===== src/rtl/muxn_pipe_if.sv =====
// Handshake/data bundle for muxn_pipe: upstream beat (data, select, valid/ready)
// and downstream registered result (data, error sideband, valid/ready).
interface muxn_pipe_if #(
    parameter int DATA_WIDTH = 32,
    parameter int NUM_IN     = 4,
    parameter int SEL_WIDTH  = $clog2(NUM_IN)
);
    logic [NUM_IN*DATA_WIDTH-1:0] in_data;
    logic [SEL_WIDTH-1:0]         in_sel;
    logic                         in_valid;
    logic                         in_ready;
    logic [DATA_WIDTH-1:0]        out_data;
    logic                         out_err;
    logic                         out_valid;
    logic                         out_ready;

    modport master (
        output in_data, in_sel, in_valid, out_ready,
        input  in_ready, out_data, out_err, out_valid
    );

    modport slave (
        input  in_data, in_sel, in_valid, out_ready,
        output in_ready, out_data, out_err, out_valid
    );
endinterface


===== src/rtl/muxn_pipe.sv =====
// NUM_IN-way registered selector with a 2-entry skid buffer and valid/ready handshake.
// Optional synchronous flush port enabled by defining MUXN_PIPE_FLUSH_EN.
module muxn_pipe #(
    parameter int DATA_WIDTH = 32,
    parameter int NUM_IN     = 4,
    parameter int SEL_WIDTH  = $clog2(NUM_IN)
) (
    input  logic        clk,
    input  logic        rst,
`ifdef MUXN_PIPE_FLUSH_EN
    input  logic        flush,
`endif
    muxn_pipe_if.slave  bus
);

    typedef enum logic [1:0] {
        EMPTY = 2'd0,
        ONE   = 2'd1,
        FULL  = 2'd2
    } state_t;

    state_t                state_r;
    state_t                state_nxt_s;
    logic [DATA_WIDTH-1:0] out_data_r;
    logic                  out_err_r;
    logic                  out_valid_r;
    logic [DATA_WIDTH-1:0] skid_data_r;
    logic                  skid_err_r;
    logic [DATA_WIDTH-1:0] sel_data_s;
    logic                  sel_err_s;
    logic                  load_out_in_s;
    logic                  load_out_skid_s;
    logic                  load_skid_s;
    logic                  flush_s;

`ifdef MUXN_PIPE_FLUSH_EN
    assign flush_s = flush;
`else
    assign flush_s = 1'b0;
`endif

    // Channel select; out-of-range codes (incl. unused codes when NUM_IN is not a power of two) flag an error.
    always_comb begin
        sel_data_s = {DATA_WIDTH{1'b0}};
        sel_err_s  = 1'b1;
        if (32'(bus.in_sel) < NUM_IN) begin
            sel_data_s = bus.in_data[32'(bus.in_sel)*DATA_WIDTH +: DATA_WIDTH];
            sel_err_s  = 1'b0;
        end else begin
            sel_data_s = {DATA_WIDTH{1'b0}};
            sel_err_s  = 1'b1;
        end
    end

    // Next-state and load-enable decode; in_valid is ignored while FULL.
    always_comb begin
        state_nxt_s     = state_r;
        load_out_in_s   = 1'b0;
        load_out_skid_s = 1'b0;
        load_skid_s     = 1'b0;
        if (flush_s) begin
            state_nxt_s = EMPTY;
        end else begin
            case (state_r)
                EMPTY: begin
                    if (bus.in_valid) begin
                        load_out_in_s = 1'b1;
                        state_nxt_s   = ONE;
                    end else begin
                        state_nxt_s = EMPTY;
                    end
                end
                ONE: begin
                    if (bus.in_valid && bus.out_ready) begin
                        load_out_in_s = 1'b1;
                        state_nxt_s   = ONE;
                    end else if (bus.in_valid) begin
                        load_skid_s = 1'b1;
                        state_nxt_s = FULL;
                    end else if (bus.out_ready) begin
                        state_nxt_s = EMPTY;
                    end else begin
                        state_nxt_s = ONE;
                    end
                end
                FULL: begin
                    if (bus.out_ready) begin
                        load_out_skid_s = 1'b1;
                        state_nxt_s     = ONE;
                    end else begin
                        state_nxt_s = FULL;
                    end
                end
                default: begin
                    state_nxt_s = EMPTY;
                end
            endcase
        end
    end

    // State, output register and skid register updates.
    always_ff @(posedge clk) begin
        if (rst) begin
            state_r     <= EMPTY;
            out_valid_r <= 1'b0;
            out_data_r  <= {DATA_WIDTH{1'b0}};
            out_err_r   <= 1'b0;
            skid_data_r <= {DATA_WIDTH{1'b0}};
            skid_err_r  <= 1'b0;
        end else begin
            state_r     <= state_nxt_s;
            out_valid_r <= (state_nxt_s != EMPTY);
            if (load_out_in_s) begin
                out_data_r <= sel_data_s;
                out_err_r  <= sel_err_s;
            end else if (load_out_skid_s) begin
                out_data_r <= skid_data_r;
                out_err_r  <= skid_err_r;
            end else begin
                out_data_r <= out_data_r;
                out_err_r  <= out_err_r;
            end
            if (load_skid_s) begin
                skid_data_r <= sel_data_s;
                skid_err_r  <= sel_err_s;
            end else begin
                skid_data_r <= skid_data_r;
                skid_err_r  <= skid_err_r;
            end
        end
    end

    // Ready depends only on registered state; held low while reset is asserted.
    assign bus.in_ready  = ~rst & (state_r != FULL);
    assign bus.out_valid = out_valid_r;
    assign bus.out_data  = out_data_r;
    assign bus.out_err   = out_err_r;

endmodule


===== src/flat_wrapper.sv =====
// flat-port wrapper written by rule: the top's interface ports become plain ports
module muxn_pipe_flat 
#(
    parameter int DATA_WIDTH = 32,
    parameter int NUM_IN     = 4,
    parameter int SEL_WIDTH  = $clog2(NUM_IN)
)
  (clk, rst, bus_in_data, bus_in_sel, bus_in_valid, bus_out_ready, bus_in_ready, bus_out_data, bus_out_err, bus_out_valid);
  muxn_pipe_if #(.DATA_WIDTH(DATA_WIDTH), .NUM_IN(NUM_IN), .SEL_WIDTH(SEL_WIDTH)) bus_i ();
  input  logic clk;
  input  logic rst;
  input wire logic [$bits(bus_i.in_data)-1:0] bus_in_data;
  input wire logic [$bits(bus_i.in_sel)-1:0] bus_in_sel;
  input wire logic [$bits(bus_i.in_valid)-1:0] bus_in_valid;
  input wire logic [$bits(bus_i.out_ready)-1:0] bus_out_ready;
  output wire logic [$bits(bus_i.in_ready)-1:0] bus_in_ready;
  output wire logic [$bits(bus_i.out_data)-1:0] bus_out_data;
  output wire logic [$bits(bus_i.out_err)-1:0] bus_out_err;
  output wire logic [$bits(bus_i.out_valid)-1:0] bus_out_valid;
  assign bus_i.in_data = bus_in_data;
  assign bus_i.in_sel = bus_in_sel;
  assign bus_i.in_valid = bus_in_valid;
  assign bus_i.out_ready = bus_out_ready;
  assign bus_in_ready = bus_i.in_ready;
  assign bus_out_data = bus_i.out_data;
  assign bus_out_err = bus_i.out_err;
  assign bus_out_valid = bus_i.out_valid;
  muxn_pipe #(.DATA_WIDTH(DATA_WIDTH), .NUM_IN(NUM_IN), .SEL_WIDTH(SEL_WIDTH)) u_core (.clk(clk), .rst(rst), .bus(bus_i));
endmodule

===== config.mk =====
export PLATFORM = asap7
export DESIGN_NAME = muxn_pipe_flat
export DESIGN_NICKNAME = d
export VERILOG_FILES = /design/src/rtl/muxn_pipe_if.sv /design/src/rtl/muxn_pipe.sv /design/src/flat_wrapper.sv
export SDC_FILE = /design/constraint.sdc
export NUM_CORES = 1
export LEC_CHECK = 0
export BUFFER_PORTS_ARGS = -buffer_cell BUFx2_ASAP7_75t_R
export CAP_MARGIN = 20
export CORE_AREA = 1.2 1.2 12.4 12.6
export CORNER = BC
export DETAILED_ROUTE_END_ITERATION = 8
export DIE_AREA = 0 0 13.6 13.8
export PLACE_DENSITY = 0.81
export SYNTH_ARGS = -nofsm -noshare
export SYNTH_HDL_FRONTEND = slang
export SYNTH_SLANG_ARGS = --single-unit

===== constraint.sdc =====
# times in ps, capacitances in fF
create_clock -name clk -period 225 [get_ports clk]
set_input_delay 0 -clock clk [delete_from_list [all_inputs] [get_ports clk]]
set_output_delay 0 -clock clk [all_outputs]
set_load 2 [all_outputs]

==> impl_metrics.toml, run 1 <==
[yosys]
syn_avg_cell_area_um2 = 0.113
ys_warn_count = 1
synth_xor_xnor_area_share_pct = 0
netlist_area_um2 = 64.0
seq_area_frac_synth_pct = 30.5
synth_compound_area_share_pct = 26.4
synth_cell_types = 27
synthSimpleGateAreaFrac_pct = 28.9
synthesis.nets = 700
yosysTopAreaCell = "DFFHQNx1"
synthAdderAreaFrac_pct = 0
synthCells = 566
synth_top_cells_by_area = "DFFHQNx1, OA211x2, NOR2x1"
synth_comb_area_leader = "simple AND/OR/NAND/NOR gates"
synth_top_area_share_pct = 30.5
ys_ff_latch = 67

[drt]
wl_m4_um = 219
vias = 5730
wl_per_cell_um = 1.78
drt-m2-wl_um = 538
wl_m3_um = 711
drcViolationCount = 0
vias_per_cell = 6.49
drt_iter0_markers = 142
drt_first_pass_iters = 4
routed_wl_um = 1570
ant_nets = 0

[setup_path]
crit_buf_inv = 1
critical-path-max-stage-delay_ps = 51
crit_slowest_cell = "DFFHQNx1"
endpoint_kind = "register"
worst-setup-path-type = "reg2reg"
arrival_ps = 233
critPathTopFamily = "simple AND/OR/NAND/NOR gates"
cp.required_ps = 269
path_max_fanout = 32
start_kind = "register"
crit_chain = "OR2x6 > OR3x2 > BUFx3 > AND3x1 > AO21x2"

[clocking]
clock_latency_ps = 46
cts-root-buf = "BUFx4"
holdBufCountCts = 84
clk_pin_slew_worst_paths_ps = 16
cts_buffer_depth = 2
numCtsBuffers = 9
htree_levels = 3
cts_setup_buffers = 0
clock-sinks = 67
cts_tree = "done"
cts_resized = 0

[timing]
relSlewSlack_pct = 62.3
fmax_ghz = 5.29
period_minus_slack_ps = 189
setup_ws_ps = 35.8
rsz0062_at_grt = "false"
finalSetupTns_ps = 0
period_share_pct = 84.1
tightest_slew_ps = 121
slew_violations = 0
hold_viol_final = 0
setup_viol_count_final = 0
finClkSkew_ps = 2.99

[floorplanning]
core_um2 = 123
dieArea_um2 = 188
fp-row-count = 41
pin_count = 169
start_util_pct = 52.0
fp.dieW_um = 13.6
die_y_um = 13.8

[job]
cap_viol_max_count = 0

[place]
io_buffers = 167
dpl.hpwl_um = 1160
pre_cts_ws_ps = 40.2
placed_area_um2 = 75.9
place_congestion = 0.557

[finish]
syn_to_final_growth_pct = 31.4
layout-drive-gt1-share_pct = 51.2
final_core_util_pct = 68.3
nets = 931
fin_area_um2 = 84.1
nFillCells = 614
diodes = 0

[power]
ir_drop_mv = 8.24
p_per_area_nw_per_um2 = 14400
p_leak_uw = 0.0505

[grt]
grt_usage_pct = 10.2
grtUsagem2_pct = 21.3
grt_util_m4_pct = 4.59
m3_usage_pct = 19.5
grt_pass1_vias = 5525
gr-total-overflow = 0
grt.busiest_layer = "M2"
grt_max_degree = 51
grt_pass1_wl_um = 2520

[outcome]
status = "finished, final reports clean"

[hold_path]
hp-class = "in2reg"
-- cell usage after synthesis --
cell type and n:
DFFHQNx1 67, OR3x2 1, OR3x1 2, AO221x1 4, INVx1 109, AO32x1 9
AO22x1 2, AO22x2 22, INVx2 2, AND3x1 34, OR2x6 1, AND2x4 1
NAND2x1 80, BUFx2 29, AO221x2 20, NOR2x1 81, AND2x2 5, AO21x1 1
OR2x2 1, OA211x2 65, BUFx3 10, NOR2x2 1, TIELOx1 1, OAI21x1 1
NAND2x2 1, BUFx6f 8, AO21x2 8
-- layout by cell type (no fill, tap or decap), types with 3 or more instances in the layout --
cell | synthesis | layout
BUFx2 | 29 | 255
INVx1 | 109 | 109
NOR2x1 | 81 | 81
NAND2x1 | 80 | 80
DFFHQNx1 | 67 | 67
OA211x2 | 65 | 65
AND3x1 | 34 | 34
AO22x2 | 22 | 22
AO221x2 | 20 | 20
AO32x1 | 9 | 9
BUFx4 | 0 | 9
BUFx3 | 10 | 9
AO21x2 | 8 | 8
AND2x2 | 5 | 5
BUFx6f | 8 | 5
AO221x1 | 4 | 4
BUFx12 | 0 | 3
-- area by class of cell --
cell class	count	area [um2]	share of cell area, %
multi-input combinational	340	35.4	42.1
clock buffer	15	1.88	2.24
tie	1	0.0437	0.0520
timing repair buffer	267	20.0	23.7
inverter	111	4.88	5.81
tap	82	2.39	2.84
sequential	67	19.5	23.2
-- final timing paths --
check,from,endpoint,slack [ps],cells past startpoint
max,u_core.state_r[0],u_core.skid_data_r[23],36,5
max reg2reg,u_core.state_r[0],u_core.skid_data_r[23],36,5
min reg2reg,u_core.skid_data_r[7],u_core.bus.out_data[7],49,2
min,bus_in_data[56],u_core.skid_data_r[24],0.4,5
-- tightest hold or removal path: stages --
cell	delay (ps)
BUFx2	11
NAND2x1	5
OA211x2	16
NOR2x1	9
AO21x2	16
-- logic make-up (layout without fill, tap and decap cells) --
kind of cell | count (synthesis) | in the layout
buffers and inverters | 158 | 393
AND/OR/NAND/NOR | 208 | 208
AO/OA/AOI/OAI | 132 | 132
other | 1 | 1
flip-flops | 67 | 67
-- power breakdown --
group          internal (uW)  total [uW]  switching (uW)
sequential               490         510            20.2
clock                    206         359             153
combinational            186         345             158
-- routing by layer --
metal	part of all wire [%]	up-vias
M3	45	427
M2	34	2863
M6	0	0
M5	6.7	0
M1	-	2326
M4	14	114
M7	0	-
-- sequential cells by signal (all words and copies together), names as in the netlist --
signal / count
u_core.state_r: 2
u_core.skid_data_r: 32
u_core.bus.out_valid: 1
u_core.bus.out_data: 32
-- stage by stage --
step           hold slack (ps)  std cells  total power, uW
2_1_floorplan             25.7        566              736
3_3_place_gp              33.3        781              822
3_5_place_dp              33.2        781              826
4_1_cts                 0.0454        880             1210
5_1_grt                 0.0447        883             1250
6_report                 0.437        883             1210
(Power assumes the default switching activity.)
==> run 2: changes to the inputs <==
- ABC_AREA: default -> 1
- CORE_AREA: 1.2 1.2 12.4 12.6 -> 1.2 1.2 12.8 13
- DIE_AREA: 0 0 13.6 13.8 -> 0 0 14 14.2
- clock period: 225 -> 182 ps (I/O delays scaled with it)
==> run 2 against run 1 <==
Effect of this change: the run now ends with setup timing unresolved; critical path depth grew 1; critical path type unchanged; synthesized cell count is 0.71% lower; largest cell class unchanged; synthesized area is 8.3% higher.
==> impl_metrics.toml, run 2 <==
[yosys]
synthTopCellsByCount = "NOR2x1, AOI21x1, OAI21x1, DFFHQNx1, INVx1"
synth_top_area_share_pct = 28.2
synth_most_common_cell = "NOR2x1"
synthAdderAreaFrac_pct = 0
syn_avg_cell_area_um2 = 0.123
synthSimpleGateAreaFrac_pct = 20.9
synth_compound_area_share_pct = 40.4
synth_comb_area_leader = "compound AO/OA/AOI/OAI gates"
ys.flop_type = "DFFHQNx1"
synth_xor_xnor_area_share_pct = 0
seq_area_frac_synth_pct = 28.2
ys_ff_latch = 67
synthCells = 562
ys_warn_count = 1
synth_cell_types = 23
synthesis.nets = 696
yosysTopAreaCell = "DFFHQNx1"
netlist_area_um2 = 69.3
synth_top_cells_by_area = "DFFHQNx1, AOI21x1, NOR2x1"
synthArstFlopShare_pct = 0

[hold_path]
whs_path_depth = 6
holdCritStartpoint = "bus_in_data[2]"
hp-class = "in2reg"
hold_path_end = "u_core.bus.out_data[2]"

[floorplanning]
die_y_um = 14.2
pin_count = 169
fp.dieW_um = 14
fp-row-count = 43
core_um2 = 134
dieArea_um2 = 199
start_util_pct = 51.7

[finish]
diodes = 0
layout-drive-gt1-share_pct = 48.7
nets = 1045
syn_to_final_growth_pct = 42.9
layout_common_cells = "BUFx2, NOR2x1, AOI21x1"
final_common_cell = "BUFx2"
final_core_util_pct = 73.8

[setup_path]
cp.required_ps = 220
crit_buf_inv = 1
ff2ff_setup_slack_ps = -2
critPathTopFamily = "simple AND/OR/NAND/NOR gates"
crit_chain = "NAND2x2 > NOR2x2 > BUFx6f > AOI21x1 > AOI21x1 > NOR2x1"
path_max_fanout = 32
path_common_cell = "AOI21x1"
start_kind = "register"
crit_slowest_cell = "DFFHQNx1"
endpoint_kind = "register"
crit-reg2reg-launch = "u_core.state_r[1]"
reg2reg_depth = 6
worst-setup-path-type = "reg2reg"
r2r_end = "u_core.bus.out_data[11]"
arrival_ps = 222
critical-path-max-stage-delay_ps = 45

[power]
p_leak_uw = 0.0561
p_total_uw = 1860
p_per_area_nw_per_um2 = 18700
ir_drop_mv = 6.95

[grt]
grt_max_degree = 33
grt_pass1_wl_um = 2820
grt_pass1_vias = 6351
gr-total-overflow = 0
grt_usage_pct = 10.8

[outcome]
violations = "setup timing"
status = "finished with violations"

[drt]
drt_iter0_markers = 86
wl_per_cell_um = 1.83
vias_per_cell = 6.32
drcViolationCount = 0
ant_nets = 0
routed_wl_um = 1840
drt_first_pass_iters = 4
vias = 6335

[place]
place_congestion = 0.562
pre_cts_ws_ps = 0.443
dpl.hpwl_um = 1240
io_buffers = 167

[clocking]
clock-sinks = 67
cts_tree = "done"
htree_levels = 3
cts_buffer_depth = 2
clock_latency_ps = 47
numCtsBuffers = 9
clk_pin_slew_worst_paths_ps = 18
cts_setup_buffers = 0
cts-root-buf = "BUFx4"

[timing]
period_share_pct = 101
setup_ws_ps = -1.73
tightest_slew_ps = 105
period_minus_slack_ps = 184
fmax_ghz = 5.44
finClkSkew_ps = 2.97
rsz0062_at_grt = "true"
finalSetupTns_ps = -2.43
relSlewSlack_pct = 67.3
slew_violations = 0
setup_viol_count_final = 2
hold_viol_final = 0

[job]
cap_viol_max_count = 0
run 2: changes by cell type after synthesis, moves of 13 or more:
cell     previous run  this run
AO21x1              1        32
AO22x2             22         0
AOI21x1             0        93
OAI22x1             0        24
NOR2x1             81        94
AO221x2            20         0
OAI21x1             1        68
OA21x2              0        29
INVx1             109        53
AND3x1             34         0
OA211x2            65         0
NAND2x1            80        18
run 2: layer usage:
layer	track usage [%]	routed length, um
M4	3.33	170
M3	24.6	970
M6	0	0
M5	3.79	112
M2	20.3	582
M7	0	0
run 2: what timing repair did:
item,in CTS,in global routing
resized for setup,0,3
setup endpoints to repair,0,22
hold buffers,164,28
hold endpoints to repair,67,12
run 2: cell type report:
class                   instances  area (um2)
fillers                       581        35.1
flip-flops and latches         67        19.6
clock inverters                 1       0.102
clock buffers                  15        2.81
tie cells                       1      0.0437
repair buffers                384        28.9
inverters                      57        2.57
well taps                      86        2.51
multi-input cells             391        42.6
run 2: worst max path at each step:
stage,endpoint,cells after the start,slack [ps],from
after detailed placement,u_core.bus.out_data[11],7,0.4,u_core.state_r[1]
after CTS,u_core.bus.out_data[11],7,3,u_core.state_r[1]
after floorplan,u_core.skid_data_r[13],6,8,u_core.state_r[1]
after global routing,u_core.bus.out_data[2],7,-4,u_core.state_r[1]
final,u_core.bus.out_data[11],6,-2,u_core.state_r[1]
after global placement,u_core.bus.out_data[19],7,8,u_core.state_r[1]
run 2: stage by stage:
step	std cells	instance area (um2)	hold WS (ps)
CTS	974	96.9	-14.7
finish	1002	99.0	2.80
global placement	794	82.0	30.0
detailed placement	794	82.0	30.9
global route	1002	99.0	2.98
floorplan	562	69.3	11.8
run 2: logic make-up (layout without fill, tap and decap cells):
kind of cell           after synthesis  after routing
AOI/OAI and AO/OA                  246            246
and+or+nand+nor                    145            145
buffers and inverters              103            457
DFF                                 67             67
other                                1              1
run 2: tightest hold or removal path, delay by kind of cell:
family	cells	cell delay [ps]
AO/OA/AOI/OAI	1	7
AND/OR/NAND/NOR	3	30
buffers and inverters	2	24
run 2: power breakdown:
group / internal (uW) / switching (uW)
combinational: 284 / 297
clock: 427 / 221
sequential: 601 / 25.1
==> run 3: changes to the inputs <==
- ABC_AREA: 1 -> default
- ABC_CLOCK_PERIOD_IN_PS: default -> 182
- CORE_AREA: 1.2 1.2 12.8 13 -> 1.2 1.2 12.4 12.6
- DIE_AREA: 0 0 14 14.2 -> 0 0 13.6 13.8
==> run 3 against run 2 <==
Effect of this change: the run now ends clean; routed wire length down 12%; design area down 13%; worst setup slack gained 14 ps; power fell by 15%; sequential share of layout area increased by 3.0 points; critical path type unchanged.
==> impl_metrics.toml, run 3 (same netlist as run 1, synthesis figures left out) <==
[outcome]
status = "finished, final reports clean"

[setup_path]
crit_slowest_cell = "DFFHQNx1"
critPathTopFamily = "simple AND/OR/NAND/NOR gates"
worst-setup-path-type = "reg2reg"
crit_buf_inv = 1
start_kind = "register"
crit_chain = "OR2x6 > OR3x2 > BUFx3 > AND3x1 > AO21x2"
crit-reg2reg-launch = "u_core.state_r[0]"
arrival_ps = 213
path_max_fanout = 32
startpoint = "u_core.state_r[0]"
endpoint_kind = "register"
cp.required_ps = 226
critical-path-max-stage-delay_ps = 41

[timing]
finClkSkew_ps = 2.19
slew_violations = 0
setup_ws_ps = 12.5
fmax_ghz = 5.90
finalSetupTns_ps = 0
hold_viol_final = 0
period_share_pct = 93.1
tightest_slew_ps = 62.8
rsz0062_at_grt = "false"
period_minus_slack_ps = 169
relSlewSlack_pct = 80.4
setup_viol_count_final = 0
hold_slack_ps = 0.960

[grt]
gr-total-overflow = 0
grt_usage_pct = 10.3
grt_max_degree = 33
grt_pass1_vias = 5625
grt_pass1_wl_um = 2540

[clocking]
htree_levels = 3
cts_resized = 0
cts-root-buf = "BUFx4"
numCtsBuffers = 9
holdBufCountCts = 90
cts_buffer_depth = 2
clock-sinks = 67
clock_latency_ps = 46
clk_pin_slew_worst_paths_ps = 17
cts_setup_buffers = 0
cts_tree = "done"

[drt]
drcViolationCount = 0
ant_nets = 0
drt-m2-wl_um = 564
drt_first_pass_iters = 4
wl_per_cell_um = 1.81
wl_m3_um = 723
wl_m4_um = 215
vias_per_cell = 6.47
routed_wl_um = 1620
vias = 5807
drt_iter0_markers = 143

[hold_path]
holdCritStartpoint = "bus_in_data[11]"
hp-class = "in2reg"

[place]
dpl.hpwl_um = 1200
io_buffers = 167
pre_cts_ws_ps = 13.0
place_congestion = 0.566

[finish]
nFillCells = 608
layout-drive-gt1-share_pct = 52.1
nets = 945
syn_to_final_growth_pct = 34.2
layout_common_cells = "BUFx2, INVx1, NOR2x1"
final_common_cell = "BUFx2"
diodes = 0

[floorplanning]
core_um2 = 123
start_util_pct = 52.0
die_y_um = 13.8
dieArea_um2 = 188
pin_count = 169
fp.dieW_um = 13.6
fp-row-count = 41

[power]
p_leak_uw = 0.0522
p_per_area_nw_per_um2 = 18300
ir_drop_mv = 11.5

[job]
cap_viol_max_count = 0
-- run 3: changes by cell type in the layout (fill, tap and decap cells not counted), moves of 34 or more --
cell,previous run,this run
OA211x2,0,65
NAND2x1,18,80
BUFx2,359,260
AND3x1,0,34
OAI21x1,68,1
INVx1,53,109
AOI21x1,93,0
-- run 3: layout make-up --
class	count	area, um2	share of cell area, %
tie	1	0.0437	0.0509
clock inverter	3	0.277	0.323
clock buffer	13	1.94	2.26
timing repair buffer	281	21.4	25.0
sequential	67	19.5	22.7
multi-input combinational	340	35.4	41.2
inverter	111	4.88	5.69
tap	82	2.39	2.78
-- run 3: report_power, final --
group / internal (uW) / switching, uW / leakage, uW
clock: 289 / 216 / 0.00190
combinational: 239 / 201 / 0.0394
sequential: 605 / 24.2 / 0.0109
-- run 3: routing by layer --
metal / track usage, % / share of wire (%)
M7: 0 / 0
M3: 19.2 / 45
M2: 22.2 / 35
M6: 0 / 0
M4: 4.20 / 13
M5: 5.29 / 7.4
-- run 3: worst paths after layout --
path,cells past startpoint,slack (ps),to
max reg2reg,5,13,u_core.skid_data_r[22]
min reg2reg,2,49,u_core.bus.out_data[7]
max,5,13,u_core.skid_data_r[22]
min,5,1,u_core.skid_data_r[11]
-- run 3: worst register-to-register path, stage delays in order, from the launching register on --
cell      delay, ps
DFFHQNx1         41
OR2x6            23
OR3x2            28
BUFx3            31
AND3x1           26
AO21x2           18
-- run 3: per-stage QoR --
stage	instances	instance area (um2)	util [%]	total power, uW
3_3_place_gp	788	76.8	62.4	1020
6_report	898	85.9	69.7	1570
2_1_floorplan	566	64.0	-	909
3_5_place_dp	788	76.8	62.4	1030
4_1_cts	894	85.6	69.5	1570
5_1_grt	898	85.9	69.7	1610
